### config.mk
export PLATFORM = asap7
export DESIGN_NAME = dcache_wb_dm
export DESIGN_NICKNAME = d
export VERILOG_FILES = /design/src/rtl/dcache_wb_dm.sv
export SDC_FILE = /design/constraint.sdc
export NUM_CORES = 1
export LEC_CHECK = 0
export ABC_AREA = 1
export BUFFER_PORTS_ARGS = -buffer_cell BUFx3_ASAP7_75t_R
export CORE_MARGIN = 1.5
export CORE_UTILIZATION = 60
export CORNER = BC
export DETAILED_ROUTE_END_ITERATION = 8
export GPL_ROUTABILITY_DRIVEN = 1
export HOLD_SLACK_MARGIN = 8.0
export PLACE_DENSITY = 0.8
export SLEW_MARGIN = 20
export SYNTH_ARGS = -nofsm -noshare
export SYNTH_HDL_FRONTEND = slang
export SYNTH_SLANG_ARGS = --single-unit
### constraint.sdc
# times in ps, capacitances in fF
create_clock -name clk -period 1000 [get_ports clk]
set_input_delay 100 -clock clk [delete_from_list [all_inputs] [get_ports clk]]
set_output_delay 100 -clock clk [all_outputs]
set_load 2 [all_outputs]
### src/rtl/dcache_wb_dm.sv
// Direct-mapped, write-back, write-allocate data cache between the CPU data port
// and a block-wide main memory. Hits complete in the same cycle; misses stall the CPU.
module dcache_wb_dm #(
    parameter int NUM_BLOCKS = 8,
    localparam int IDX_W = $clog2(NUM_BLOCKS),
    localparam int TAG_W = 28 - IDX_W
) (
    input  logic         clk,
    input  logic         rst,
    input  logic         proc_read,
    input  logic         proc_write,
    input  logic [29:0]  proc_addr,
    input  logic [31:0]  proc_wdata,
    output logic [31:0]  proc_rdata,
    output logic         proc_stall,
    output logic         mem_read,
    output logic         mem_write,
    output logic [27:0]  mem_addr,
    output logic [127:0] mem_wdata,
    input  logic [127:0] mem_rdata,
    input  logic         mem_ready
);

    typedef enum logic [1:0] {
        ST_IDLE      = 2'd0,
        ST_WRITEBACK = 2'd1,
        ST_ALLOCATE  = 2'd2
    } state_t;

    state_t state_r;

    logic [NUM_BLOCKS-1:0] valid_r;
    logic [NUM_BLOCKS-1:0] dirty_r;
    logic [TAG_W-1:0]      tag_r  [NUM_BLOCKS];
    logic [127:0]          data_r [NUM_BLOCKS];

    logic             req_s;
    logic             hit_s;
    logic [IDX_W-1:0] idx_s;
    logic [TAG_W-1:0] tag_s;
    logic [1:0]       off_s;
    logic [127:0]     line_s;
    logic [31:0]      word_s;
    logic             store_hit_s;
    logic             fill_s;

    assign req_s       = proc_read | proc_write;
    assign idx_s       = proc_addr[IDX_W+1:2];
    assign tag_s       = proc_addr[29:IDX_W+2];
    assign off_s       = proc_addr[1:0];
    assign line_s      = data_r[idx_s];
    assign word_s      = line_s[{off_s, 5'd0} +: 32];
    assign hit_s       = valid_r[idx_s] & (tag_r[idx_s] == tag_s);
    // A store wins over a simultaneous load.
    assign store_hit_s = (state_r == ST_IDLE) & proc_write & hit_s;
    assign fill_s      = (state_r == ST_ALLOCATE) & mem_ready;

    // Miss handling sequencer: IDLE -> [WRITEBACK] -> ALLOCATE -> IDLE.
    always_ff @(posedge clk or negedge rst) begin
        if (!rst) begin
            state_r <= ST_IDLE;
        end else begin
            case (state_r)
                ST_IDLE: begin
                    if (req_s && !hit_s) begin
                        if (valid_r[idx_s] && dirty_r[idx_s]) begin
                            state_r <= ST_WRITEBACK;
                        end else begin
                            state_r <= ST_ALLOCATE;
                        end
                    end
                end
                ST_WRITEBACK: begin
                    if (mem_ready) begin
                        state_r <= ST_ALLOCATE;
                    end
                end
                ST_ALLOCATE: begin
                    if (mem_ready) begin
                        state_r <= ST_IDLE;
                    end
                end
                default: state_r <= ST_IDLE;
            endcase
        end
    end

    // Line status bits: cleared by reset, set by fills and store hits.
    always_ff @(posedge clk or negedge rst) begin
        if (!rst) begin
            valid_r <= '0;
            dirty_r <= '0;
        end else begin
            if (fill_s) begin
                valid_r[idx_s] <= 1'b1;
                dirty_r[idx_s] <= 1'b0;
            end else if (store_hit_s) begin
                dirty_r[idx_s] <= 1'b1;
            end
        end
    end

    // Tag and data arrays carry no reset; their contents only matter once valid.
    always_ff @(posedge clk) begin
        if (fill_s) begin
            data_r[idx_s] <= mem_rdata;
            tag_r[idx_s]  <= tag_s;
        end else if (store_hit_s) begin
            data_r[idx_s][{off_s, 5'd0} +: 32] <= proc_wdata;
        end
    end

    // Output decode; everything is forced low while reset is held.
    always_comb begin
        proc_stall = 1'b0;
        proc_rdata = 32'd0;
        mem_read   = 1'b0;
        mem_write  = 1'b0;
        mem_addr   = 28'd0;
        mem_wdata  = 128'd0;
        if (rst) begin
            case (state_r)
                ST_IDLE: begin
                    if (req_s && !hit_s) begin
                        proc_stall = 1'b1;
                    end else begin
                        proc_stall = 1'b0;
                    end
                    if (proc_read && !proc_write && hit_s) begin
                        proc_rdata = word_s;
                    end else begin
                        proc_rdata = 32'd0;
                    end
                end
                ST_WRITEBACK: begin
                    proc_stall = 1'b1;
                    mem_write  = 1'b1;
                    mem_addr   = {tag_r[idx_s], idx_s};
                    mem_wdata  = line_s;
                end
                ST_ALLOCATE: begin
                    proc_stall = 1'b1;
                    mem_read   = 1'b1;
                    mem_addr   = {tag_s, idx_s};
                end
                default: begin
                    proc_stall = 1'b0;
                end
            endcase
        end else begin
            proc_stall = 1'b0;
        end
    end

endmodule

==> results, run 1 <==
- Traced cell by cell, the critical path runs through BUFx6f > INVx6 > NOR2x2 > INVx3 > BUFx3 > OA221x2 > AND2x2 > OAI22x1 > OA21x2 > BUFx3.
- The netlist area before placement is 991 µm².
- In this run, distinct cell masters in the synthesized netlist total 42.
- For this run, design rule violations remaining after detail routing come to 0.
- The share of the core filled with cells is 62.7%.
- The routed design uses 5700 µm of M4 wire.
- The count of instances resized after the clock tree is built is 0.
- The final critical-path required period is 827 ps.
- The uppermost layer routed is M6.
- After global routing the overflow that remains totals 0.
- The flow ran to the end, and the final reports show no timing, DRC or antenna violations.
- The data required time of the critical path is 900 ps.
- The highest fanout seen on the critical path is 96.
- After legalization and detailed placement, the total HPWL measured 19000 µm.
- The final hold violation count is 0.
- The die height is 43.6 µm.
- Measured in cells, the most critical reg-to-reg path has a length of 17.
- Post-CTS timing repair inserted 0 buffers for setup.
- The final hold slack is 25.1 ps.
- The async set-or-reset flop fraction in the synthesized netlist is 1.45%.
- For this run, the number of Yosys warnings is 1.
- In the post-synthesis netlist, the cell with the most instances is OAI21x1.
- The routability-driven placement congestion ratio is 0.620.
- The antenna violation net count after detailed routing is 0.
- STA classifies the critical path startpoint as an input pin.
- In this run the clock root is driven by a BUFx8.
- The classification of the worst-slack hold path is in -> async.
- In the synthesized netlist, the number of instances is 8004.
- The number of global-route vias before repair came to 64200.
- The first global-routing pass estimated 41400 µm of wire.
- Static timing analysis puts the maximum clock frequency at 1210 MHz.
- After detailed routing, the average wire length per cell comes to 3.51 µm.
- The biggest area contributor in the post-synthesis netlist is DFFHQNx1.
- The most frequent cell on the critical path is BUFx3.
- After detailed placement, the total cell area comes to 1000 µm².
- Using the TritonRoute via totals, the vias-per-cell ratio works out to 8.95.
- Dividing the final minimum period by the clock period gives 82.7%.
- The static leakage is 587 nW.
- From synthesis to final layout, the design area changed by 4.03%.
- The total of hold buffers inserted after clock tree synthesis is 0.
- The critical path runs through a total of 10 cells.
- The sum of buffers and inverters on the critical path is 5.
- The max-slew violation count came to 0.
- On the final layout, the worst clock skew is 9.93 ps.
- Once placement completed, the tool counted placed cells totaling 8249.
- Summing over every cut layer, the via total after detailed routing is 74900.
- Across every metal layer, demand over resource in global routing totals 17.9%.
- The clock passes through at most 3 buffers.
- The routed wire length is 29400 µm.
- Sorting the synthesized cells by how often they occur yields OAI21x1 (2253), INVx1 (1445), DFFHQNx1 (1224), BUFx2 (586), NAND2x1 (510).
- After synthesis the netlist holds a flip-flop and latch count of 1242.
- Entering global routing, the biggest net connects 97 pins.
- The critical path endpoint category is an output pin.
- TritonCTS built the clock tree.
- Timing analysis after detailed placement gives a worst setup slack of 279 ps.
- Buffers inserted during clock tree synthesis total 66.
- Setup violations remaining at the end of the flow were counted as 0.
- The number of port buffers is 385.
- The M3 layer wire length in the routed design is 13700 µm.
- The share of cells above drive strength 1 is 13.1%.
- The number of violations of the max-capacitance limit is 0.
- Measured against its own limit, the worst slew margin works out to 3.63%.
- After clock tree synthesis, the clock-pin slew on the worst setup and hold paths is 13 ps.
- The total non-filler cell area in the finished layout is 1030 µm².
- After layout, the design draws a total of 8.93 mW.
- 386 I/O pins were placed.
- The number of core rows is 150.
- The antenna cell count is 0.
- The data arrival time of the critical path is 727 ps.
- For this design, the sink count on the clock tree is 1242.
- The number of H-tree levels is 3.
- The worst path meets setup with 173 ps of slack.
- In this run the power density over the cells is 8660 nW/µm².
- In the post-synthesis netlist, the biggest area contributors are DFFHQNx1 (36%), OAI21x1 (27%), INVx1 (6.4%), NAND2x1 (4.5%), BUFx2 (4.3%).
- The total die area is 1900 µm².
- The most common flop cell mapped by yosys is DFFHQNx1.
- The standard cell core area is 1640 µm².
- VDD sags by at most 3.52 mV.
- The net count of the finished layout is 8143.
- The peak per-stage delay on the critical path is 110 ps.
- The number of standard cells in the final layout excluding fillers is 8374.
- The clock reaches the later pin of the worst-skew pair after 84 ps.
- The final setup TNS is 0 ps.
- The initial utilization of the core area, before any placement, comes to 60.3%.
- For this design, the slowest cell found on the critical path is INVx3.
- The fraction of post-synthesis cell area in the top cell type by area is 36.0%.
- The slew at the pin closest to its max-slew limit is 308 ps.
- In the final routing, the length of wire on M2 measures 8590 µm.
- The class of the most critical setup path is in -> out.
- The horizontal die dimension is 43.6 µm.
- On the critical path the largest part of the delay comes from buffers and inverters.
- Each instance of the synthesized netlist takes up on average 0.124 µm².
- Sequential elements use 36.7% of the synthesized area.
- The pre-antenna-repair detailed-routing pass consisted of 5 iterations.
- In this run, the number of DRC markers left after iteration 0 of detailed routing was 1903.
- Setup repair after global routing left no endpoint under its margin.
==> registers in the layout, indices dropped and copies added (netlist names) <==
name / count
data_r: 1024
state_r: 2
dirty_r: 8
valid_r: 8
tag_r: 200
==> cells by family after synthesis <==
group                  count (synthesis)  synth area share (%)
buffers and inverters               2108                  11.5
AO/OA/AOI/OAI                       3081                  35.9
other                                  1               0.00441
XOR/XNOR                              10                 0.162
flip-flops                          1242                  36.7
AND/OR/NAND/NOR                     1562                  15.8
==> placed cells by master, fill, tap and decap left out, types with 7 or more instances in the layout <==
cell	instances
AND2x2	169
AND3x1	181
AND5x1	9
AO21x1	259
AO221x1	58
AO22x1	76
AO32x1	185
AOI21x1	27
AOI22x1	33
BUFx12	7
BUFx16f	65
BUFx2	12
BUFx3	474
BUFx4f	10
BUFx6f	38
BUFx8	10
DFFASRHQNx1	18
DFFHQNx1	1224
INVx1	1432
INVx3	17
NAND2x1	505
NAND2x2	35
NAND3x1	191
NOR2x1	341
NOR2x2	12
NOR3x1	24
OA211x2	36
OA21x2	118
OAI21x1	2253
OAI22x1	24
OR2x2	7
OR3x1	7
OR4x1	56
OR5x1	16
TIEHIx1	18
XOR2x2	10
==> layer usage <==
metal / vias to the layer above / global-route usage (%)
M1: 26200 / -
M2: 40700 / 38.7
M3: 7184 / 35.2
M4: 803 / 8.76
M5: 22 / 5.29
M6: 0 / 0
M7: - / 0
==> power breakdown <==
group | total, mW | switching, mW | internal (mW) | leakage, nW
Combinational | 3.51 | 2.27 | 1.24 | 365
Sequential | 3.97 | 0.345 | 3.62 | 194
Clock | 1.45 | 0.697 | 0.754 | 27.4
Total | 8.93 | 3.31 | 5.62 | 587
==> final timing paths <==
path | start | end | slack, ps
max in group asynchronous | rst | state_r[0] | 949
setup / recovery | proc_addr[2] | proc_rdata[6] | 173
hold / removal | rst | valid_r[2] | 25
setup reg to reg | tag_r[4][20] | data_r[1][0] | 452
min in group clk | mem_ready | state_r[1] | 35
hold reg to reg | valid_r[0] | valid_r[0] | 39
==> final cells by class <==
cell class	instances	area (µm²)
multi-input cells	4653	515
well taps	376	11.0
tie cells	18	0.787
clock buffers	104	26.8
repair buffers	519	48.8
inverters	1448	63.8
fillers	8264	613
flip-flops and latches	1242	364
clock inverters	14	1.55
No activity file was read; power rests on OpenSTA's default activity.
==> inputs of run 2 (changes only) <==
CORE_UTILIZATION = 56   (was 60)
PLACE_DENSITY = 0.79   (was 0.8)
clock period = 720 ps   (was 1000 ps; I/O delays follow)
==> results, run 2 (synthesized netlist as in run 1, its figures left out) <==
- The count of instances resized after the clock tree is built is 0 (unchanged).
- The die height is 45.1 µm (+3.3%).
- The worst relative slew slack was 7.04% (+3.4 points).
- Counting flops per register, the top entry is data_r.
- The max-slew violation count is 0 (unchanged).
- The total non-filler cell area in the finished layout is 1040 µm² (+1.0%).
- The total die area came to 2030 µm² (+6.6%).
- The critical path endpoint category is an output pin.
- The final hold violation count is 0 (unchanged).
- The CTS sink count was 1242 (unchanged).
- The data arrival time of the critical path came to 520 ps (-207 ps).
- The final critical-path required period is 592 ps.
- The total power divided by cell area came to 12000 nW/µm² (+38%).
- The classification of the worst-slack hold path is in -> reg.
- The detailed-route DRC error count came to 0 (unchanged).
- The number of global-route vias before repair came to 64800 (+0.96%).
- The number of standard cells in the final layout excluding fillers came to 8463 (+1.1%).
- The most frequent cell on the critical path is NAND2x1.
- The TritonCTS buffer count is 66 (unchanged).
- The number of endpoints failing setup at the final stage was 0 (unchanged).
- The horizontal die dimension was 45.1 µm (+3.3%).
- The clock-pin slew on the worst setup and hold paths is 14 ps (about the same).
- The post-CTS setup buffer count is 0 (unchanged).
- The startpoint identified for the worst register-to-register timing path is tag_r[1][20].
- The HPWL after detailed placement came to 19600 µm (+3.0%).
- The most frequent standard cell in the layout excluding fill and tap cells is OAI21x1.
- The total of hold buffers inserted after clock tree synthesis was 27 (+27).
- The worst reg-to-reg setup slack is 226 ps (-226 ps).
- The slowest stage of the critical path belongs to the cell AND3x1.
- The count of placed standard cells including taps is 8313 (+0.78%).
- The total congestion overflow after global routing is 0 (unchanged).
- The final worst clock skew was 10.5 ps (+0.541 ps).
- The antenna cell count is 0 (unchanged).
- The number of violations reported at the end of detailed-routing iteration 0 is 1597 (-16%).
- The flow ran to the end, and the final reports show no timing, DRC or antenna violations.
- The flip-flop count of the largest register after layout is 1024 (unchanged).
- The routed wire length is 29700 µm (+0.98%).
- TritonCTS built the clock tree.
- Relative to the synthesized area, the layout overhead comes to 5.08%.
- The clock tree buffer depth came to 3 (unchanged).
- The data required time of the critical path is 648 ps (-252 ps).
- The total iterations of the first detailed-routing run is 4 (-1).
- The share of cells above drive strength 1 is 13.9% (+0.83 points).
- The final hold slack came to 18.0 ps (-7.13 ps).
- The antenna violation net count after detailed routing is 0 (unchanged).
- The library cells used most frequently in the layout, excluding fill and tap cells, are OAI21x1 (2253), INVx1 (1432), DFFHQNx1 (1224), NAND2x1 (505), BUFx3 (489).
- The number of H-tree levels is 3 (unchanged).
- The standard cell core area is 1760 µm² (+6.9%).
- The number of cells on the worst reg-to-reg path is 17 (unchanged).
- The net count of the finished layout is 8218 (+0.92%).
- The highest fanout seen on the critical path was 99 (+3.1%).
- The number of violations of the max-capacitance limit came to 0 (unchanged).
- The static leakage was 599 nW (+2.1%).
- The global-route wire length before repair is 41900 µm (+1.4%).
- The number of core rows came to 155 (+3.3%).
- The number of port buffers is 385 (unchanged).
- The total track usage is 16.9% (-1.0 points).
- The post-detailed-route wirelength per cell is 3.51 µm (about the same).
- Traced cell by cell, the critical path runs through BUFx6f > BUFx6f > NAND2x1 > NAND3x1 > NAND2x1 > INVx1 > NAND2x1 > XOR2x2 > NAND2x1 > NOR2x1 > NAND2x1 > NOR2x1 > AND3x1 > BUFx3 > OA21x2 > BUFx3.
- The routability-driven placement congestion ratio is 0.641 (+3.4%).
- The total via count after detailed routing is 74800 (-0.087%).
- STA classifies the critical path startpoint as an input pin.
- The final setup TNS was 0 ps (unchanged).
- The standard cell area after detailed placement was 1010 µm² (+0.76%).
- The number of I/O pins was 386 (unchanged).
- The effective utilization at floorplan is 56.4% (-3.9 points).
- The largest registers in the layout are data_r x1024, tag_r x200.
- The maximum number of pins on one net before global-route repair is 132 (+36%).
- The final worst-path cycle share is 82.3%.
- The worst IR drop on VDD is 4.90 mV (+39%).
- The endpoint identified for the worst register-to-register timing path is data_r[5][24].
- The total power of the final layout is 12.5 mW (+40%).
- The per-cell via count in the routed design came to 8.84 (-1.1%).
- The worst-case hold path end point is tag_r[2][0].
- The start point of the worst hold path is proc_addr[5].
- The fmax is 1690 MHz.
- The class of the most critical setup path is in -> out.
- The clock network latency to the later pin of the worst-skew pair was 84 ps (about the same).
- The worst hold path passes through 3 cells.
- The slew at the pin closest to its max-slew limit is 297 ps (-10.9 ps).
- The clock tree root buffer cell is BUFx8.
- Setup repair after global routing left no endpoint under its margin.
- The count of fill cells added during filler insertion is 8774 (+6.2%).
- The peak per-stage delay on the critical path is 67 ps (-43 ps).
[run 2: final cells by class]
type                       count  area [µm²]  area share [%]
tap                          388        11.3            1.09
clock buffer                 106        27.4            2.63
clock inverter                14        2.39           0.230
sequential                  1242         364            34.9
tie                           18       0.787          0.0756
multi-input combinational   4653         515            49.4
inverter                    1448        63.8            6.12
timing repair buffer         594        57.4            5.51
[run 2: critical path: cells and delay by family]
| family | cells | cell delay, ps |
|---|---|---|
| simple gates | 9 | 180 |
| buf+inv | 5 | 142 |
| xor+xnor | 1 | 27 |
| compound gates | 1 | 20 |
[run 2: metrics by stage]
step	worst slack, ps	utilization, %
6_report	128	59.2
5_1_grt	131	59.2
4_1_cts	154	59.2
3_5_place_dp	147	57.4
3_3_place_gp	151	57.4
2_1_floorplan	310	-
[run 2: power breakdown]
part / switching, mW / total, mW / internal (mW)
logic: 3.16 / 4.90 / 1.74
registers: 0.475 / 5.51 / 5.03
clock network: 0.985 / 2.07 / 1.08
[run 2: routing by layer]
metal	GRT usage (%)	vias up	routed length (µm)
M7	0	-	0
M4	8.47	722	5780
M2	36.6	40800	8750
M6	0	0	47
M5	4.55	20	1290
M3	33.3	6949	13800
M1	-	26300	-
[run 2: worst max path at each step]
stage	cells after the start	end	start
final	16	proc_rdata[26]	proc_addr[2]
after global routing	16	proc_rdata[23]	proc_addr[3]
after CTS	16	proc_rdata[9]	proc_addr[3]
after detailed placement	18	data_r[7][89]	proc_addr[3]
after global placement	18	data_r[5][79]	proc_addr[2]
after floorplan	12	proc_rdata[21]	proc_addr[2]
==> inputs of run 3 (changes only) <==
ABC_AREA = 0   (was 1)
clock period = 500 ps   (was 720 ps; I/O delays follow)
==> results, run 3 <==
- In the final layout, the registers with the most flip-flops are data_r x1024, tag_r x200.
- In this run the worst setup path begins at proc_addr[4].
- The classification of the worst-slack hold path is in -> reg.
- The most flop-heavy register is data_r.
- The number of H-tree levels is 3 (unchanged).
- The internal power summed over all cells is 10.2 mW (+29%).
- In this design, the largest share of critical-path delay is due to simple AND/OR/NAND/NOR gates.
- The antenna cell count is 0 (unchanged).
- The number of endpoints failing setup at the final stage is 0 (unchanged).
- The count of distinct cell types in the synthesized netlist was 42 (unchanged).
- The proportion of total power due to net switching is 31.5% (-5.6 points).
- The synthesized design spends more area on one cell type than any other, namely DFFHQNx1.
- Derived from the worst setup path, the maximum achievable clock frequency is 2110 MHz.
- The count of mapped cells out of synthesis is 6277 (-22%).
- The total power divided by cell area was 14400 nW/µm² (+20%).
- The horizontal die dimension is 44.4 µm (-1.5%).
- The data arrival time of the critical path is 423 ps (-97 ps).
- The data required time of the critical path came to 450 ps (-198 ps).
- The final setup TNS is 0 ps (unchanged).
- The critical path endpoint category is an output pin.
- The count of instances resized after the clock tree is built is 0 (unchanged).
- The global-route wire length before repair is 45900 µm (+9.4%).
- The clock period could shrink to 473 ps.
- The startpoint identified for the worst register-to-register timing path is tag_r[5][8].
- The effective utilization at floorplan is 56.5% (+0.16 points).
- The async set-or-reset flop fraction in the synthesized netlist is 1.45% (unchanged).
- The total of warnings raised by yosys is 1 (unchanged).
- The share of cells above drive strength 1 was 30.4% (+16 points).
- The clock network latency to the later pin of the worst-skew pair is 85 ps (about the same).
- The netlist area before placement came to 960 µm² (-3.2%).
- The final hold slack was 12.3 ps (-5.69 ps).
- The flip-flop count of the largest register after layout is 1024 (unchanged).
- The final worst clock skew is 8.01 ps (-2.46 ps).
- The number of core rows came to 152 (-1.9%).
- The post-detailed-route wirelength per cell came to 4.80 µm (+37%).
- The number of violations of the max-capacitance limit came to 0 (unchanged).
- The die height came to 44.4 µm (-1.5%).
- The clock network fraction of total power is 19.3% (+2.7 points).
- The total via count after detailed routing came to 74900 (+0.13%).
- The global routing usage on M2 is 40.5% (+3.9 points).
- The mean instance size in the synthesized netlist was 0.153 µm² (+23%).
- The maximum number of pins on one net before global-route repair is 67 (-49%).
- The net count of the finished layout is 6823 (-17%).
- The number of violations reported at the end of detailed-routing iteration 0 was 1706 (+6.8%).
- Walking the worst path, the cells encountered are BUFx3 > INVx2 > AND2x2 > OA211x2 > OR4x1 > XNOR2x2 > AND5x1 > AND5x1 > AND4x1 > BUFx6f > OA21x2 > BUFx3.
- The library cell used most frequently in the layout, excluding fill and tap cells, is DFFHQNx1.
- The HPWL after detailed placement was 22700 µm (+16%).
- The total iterations of the first detailed-routing run is 8 (+4).
- The TritonCTS buffer count is 66 (unchanged).
- The clock tree buffer depth was 3 (unchanged).
- CTS placed an instance of BUFx8 at the clock tree root.
- The portion of the post-synthesis area used by sequential elements came to 37.9% (+1.2 points).
- The post-CTS setup buffer count is 0 (unchanged).
- The per-cell via count in the routed design is 10.6 (+20%).
- The fraction of M3 tracks used by global routing came to 37.6% (+4.3 points).
- By area the synthesized netlist is led by DFFHQNx1 (37%), AOI221x1 (21%), NOR2x1 (7.6%), OAI22x1 (7.4%), AND2x2 (5.2%).
- The antenna violation net count after detailed routing was 0 (unchanged).
- The share of the core filled with cells is 60.8% (+1.6 points).
- The standard cell with the maximum stage delay on the critical path is AND2x2.
- The total congestion overflow after global routing came to 0 (unchanged).
- The peak per-stage delay on the critical path is 44 ps (-23 ps).
- The number of port buffers is 385 (unchanged).
- The total track usage is 19.7% (+2.8 points).
- The relative contribution of combinational cells to total power is 24.2% (-15 points).
- The clock-pin slew on the worst setup and hold paths was 21 ps (+7 ps).
- The fraction of post-synthesis cell area in the top cell type by area is 37.2% (+1.2 points).
- The final hold violation count is 0 (unchanged).
- The number of global-route vias before repair is 63700 (-1.7%).
- The power spent charging and discharging nets is 4.66 mW (+0.95%).
- The sum of buffers and inverters on the critical path is 4 (-1).
- The most used routing layer is M2.
- The flow ran to the end, and the final reports show no timing, DRC or antenna violations.
- In this run the most critical hold path is launched from proc_wdata[4].
- The total of hold buffers inserted after clock tree synthesis is 346 (+1200%).
- The number of I/O pins is 386 (unchanged).
- The routed wire length is 33900 µm (+14%).
- The max-slew violation count is 0 (unchanged).
- The final worst-path cycle share is 94.7%.
- The standard cell core area is 1700 µm² (-3.4%).
- The count of state elements after synthesis was 1242 (unchanged).
- The worst relative slew slack was 26.0% (+19 points).
- The signed area change from the synthesized netlist to the final layout is 7.53%.
- Leaving out fill and tap cells, the most frequent cells in the layout are DFFHQNx1 (1224), AOI221x1 (983), NOR2x1 (823), AND2x2 (576), BUFx3 (548).
- The portion of total power attributed to sequential cells was 56.5% (+12 points).
- The CTS sink count is 1242 (unchanged).
- The detailed-route DRC error count is 0 (unchanged).
- The class of the most critical setup path is in -> out.
- Setup repair after global routing left no endpoint under its margin.
- The slew at the pin closest to its max-slew limit came to 237 ps (-60.5 ps).
- The worst IR drop on VDD was 5.33 mV (+8.7%).
- The static leakage was 568 nW (-5.2%).
- The M4 usage in global routing is 11.9% (+3.4 points).
- The routability-driven placement congestion ratio is 0.666 (+4.0%).
- Among all flip-flop cells after synthesis, the most frequent one is DFFHQNx1.
- The total die area is 1970 µm² (-3.0%).
- TritonCTS built the clock tree.
- The nature of the critical path startpoint is an input pin.
- The most repeated cell in the gate-level netlist after synthesis is DFFHQNx1.
- The highest fanout seen on the critical path came to 32 (-68%).
- By count the netlist is led by DFFHQNx1 (1224), AOI221x1 (983), NOR2x1 (832), AND2x2 (576), BUFx2 (553).
[run 3: cell types whose count changed after synthesis, sizes merged, moves of 420 or more]
cell	change
OAI21	-2246
INV	-1270
AOI221	+977
NOR2	+479
OAI22	+460
AND2	+420
[run 3: metal layers]
metal	wire length [µm]	up-vias	share of wire, %
M4	6980	1227	21
M7	1	-	0.0030
M5	2140	79	6.3
M2	9340	40900	28
M6	120	4	0.35
M1	-	24100	-
M3	15300	8704	45
[run 3: logic make-up (layout without fill, tap and decap cells)]
logic type	after synthesis	count (layout)	synth area share [%]
buffers and inverters	923	1304	6.92
other	1	18	0.00456
DFF	1242	1242	37.9
and+or+nand+nor	1984	1984	19.4
AOI/OAI and AO/OA	2113	2113	35.5
xor gates and xnor gates	14	14	0.234
[run 3: final cells by class]
| class | instances | area [µm²] |
|---|---|---|
| fillers | 7835 | 665 |
| multi-input cells | 4111 | 531 |
| flip-flops and latches | 1242 | 364 |
| repair buffers | 1011 | 90.5 |
| clock buffers | 106 | 26.4 |
| well taps | 381 | 11.1 |
| inverters | 178 | 7.84 |
| clock inverters | 9 | 1.04 |
| tie cells | 18 | 0.787 |
[run 3: power by group through the flow]
stage          Combinational, mW  Clock (mW)  Sequential (mW)
3_5_place_dp                3.44           0             8.49
6_report                    3.58        2.86             8.38
4_1_cts                     3.53        2.81             8.36
2_1_floorplan               2.81           0             8.32
3_3_place_gp                3.39           0             8.46
5_1_grt                     3.71        2.91             8.45
[run 3: per-stage QoR]
stage               std cells  power, mW  worst slack (ps)  area, µm²
finish                   7056       14.8              26.6       1030
global route             7056       15.1              25.8       1030
global placement         6595       11.9              42.4        979
CTS                      7056       14.7              44.2       1030
detailed placement       6595       11.9              37.4        979
floorplan                6294       11.1               101        961
[run 3: worst min-delay path, cell delays in order]
cell and delay, ps:
BUFx3 17, NAND2x1 15, AO32x1 18, AOI21x1 6
[run 3: final timing paths]
| check | to | slack, ps | depth (start not counted) |
|---|---|---|---|
| max | proc_rdata[4] | 27 | 12 |
| min | data_r[5][100] | 12 | 4 |
| max reg2reg | data_r[4][116] | 90 | 12 |
| min reg2reg | data_r[5][111] | 36 | 1 |
| max in group asynchronous | dirty_r[5] | 458 | 4 |
| min in group asynchronous | valid_r[3] | 20 | 4 |
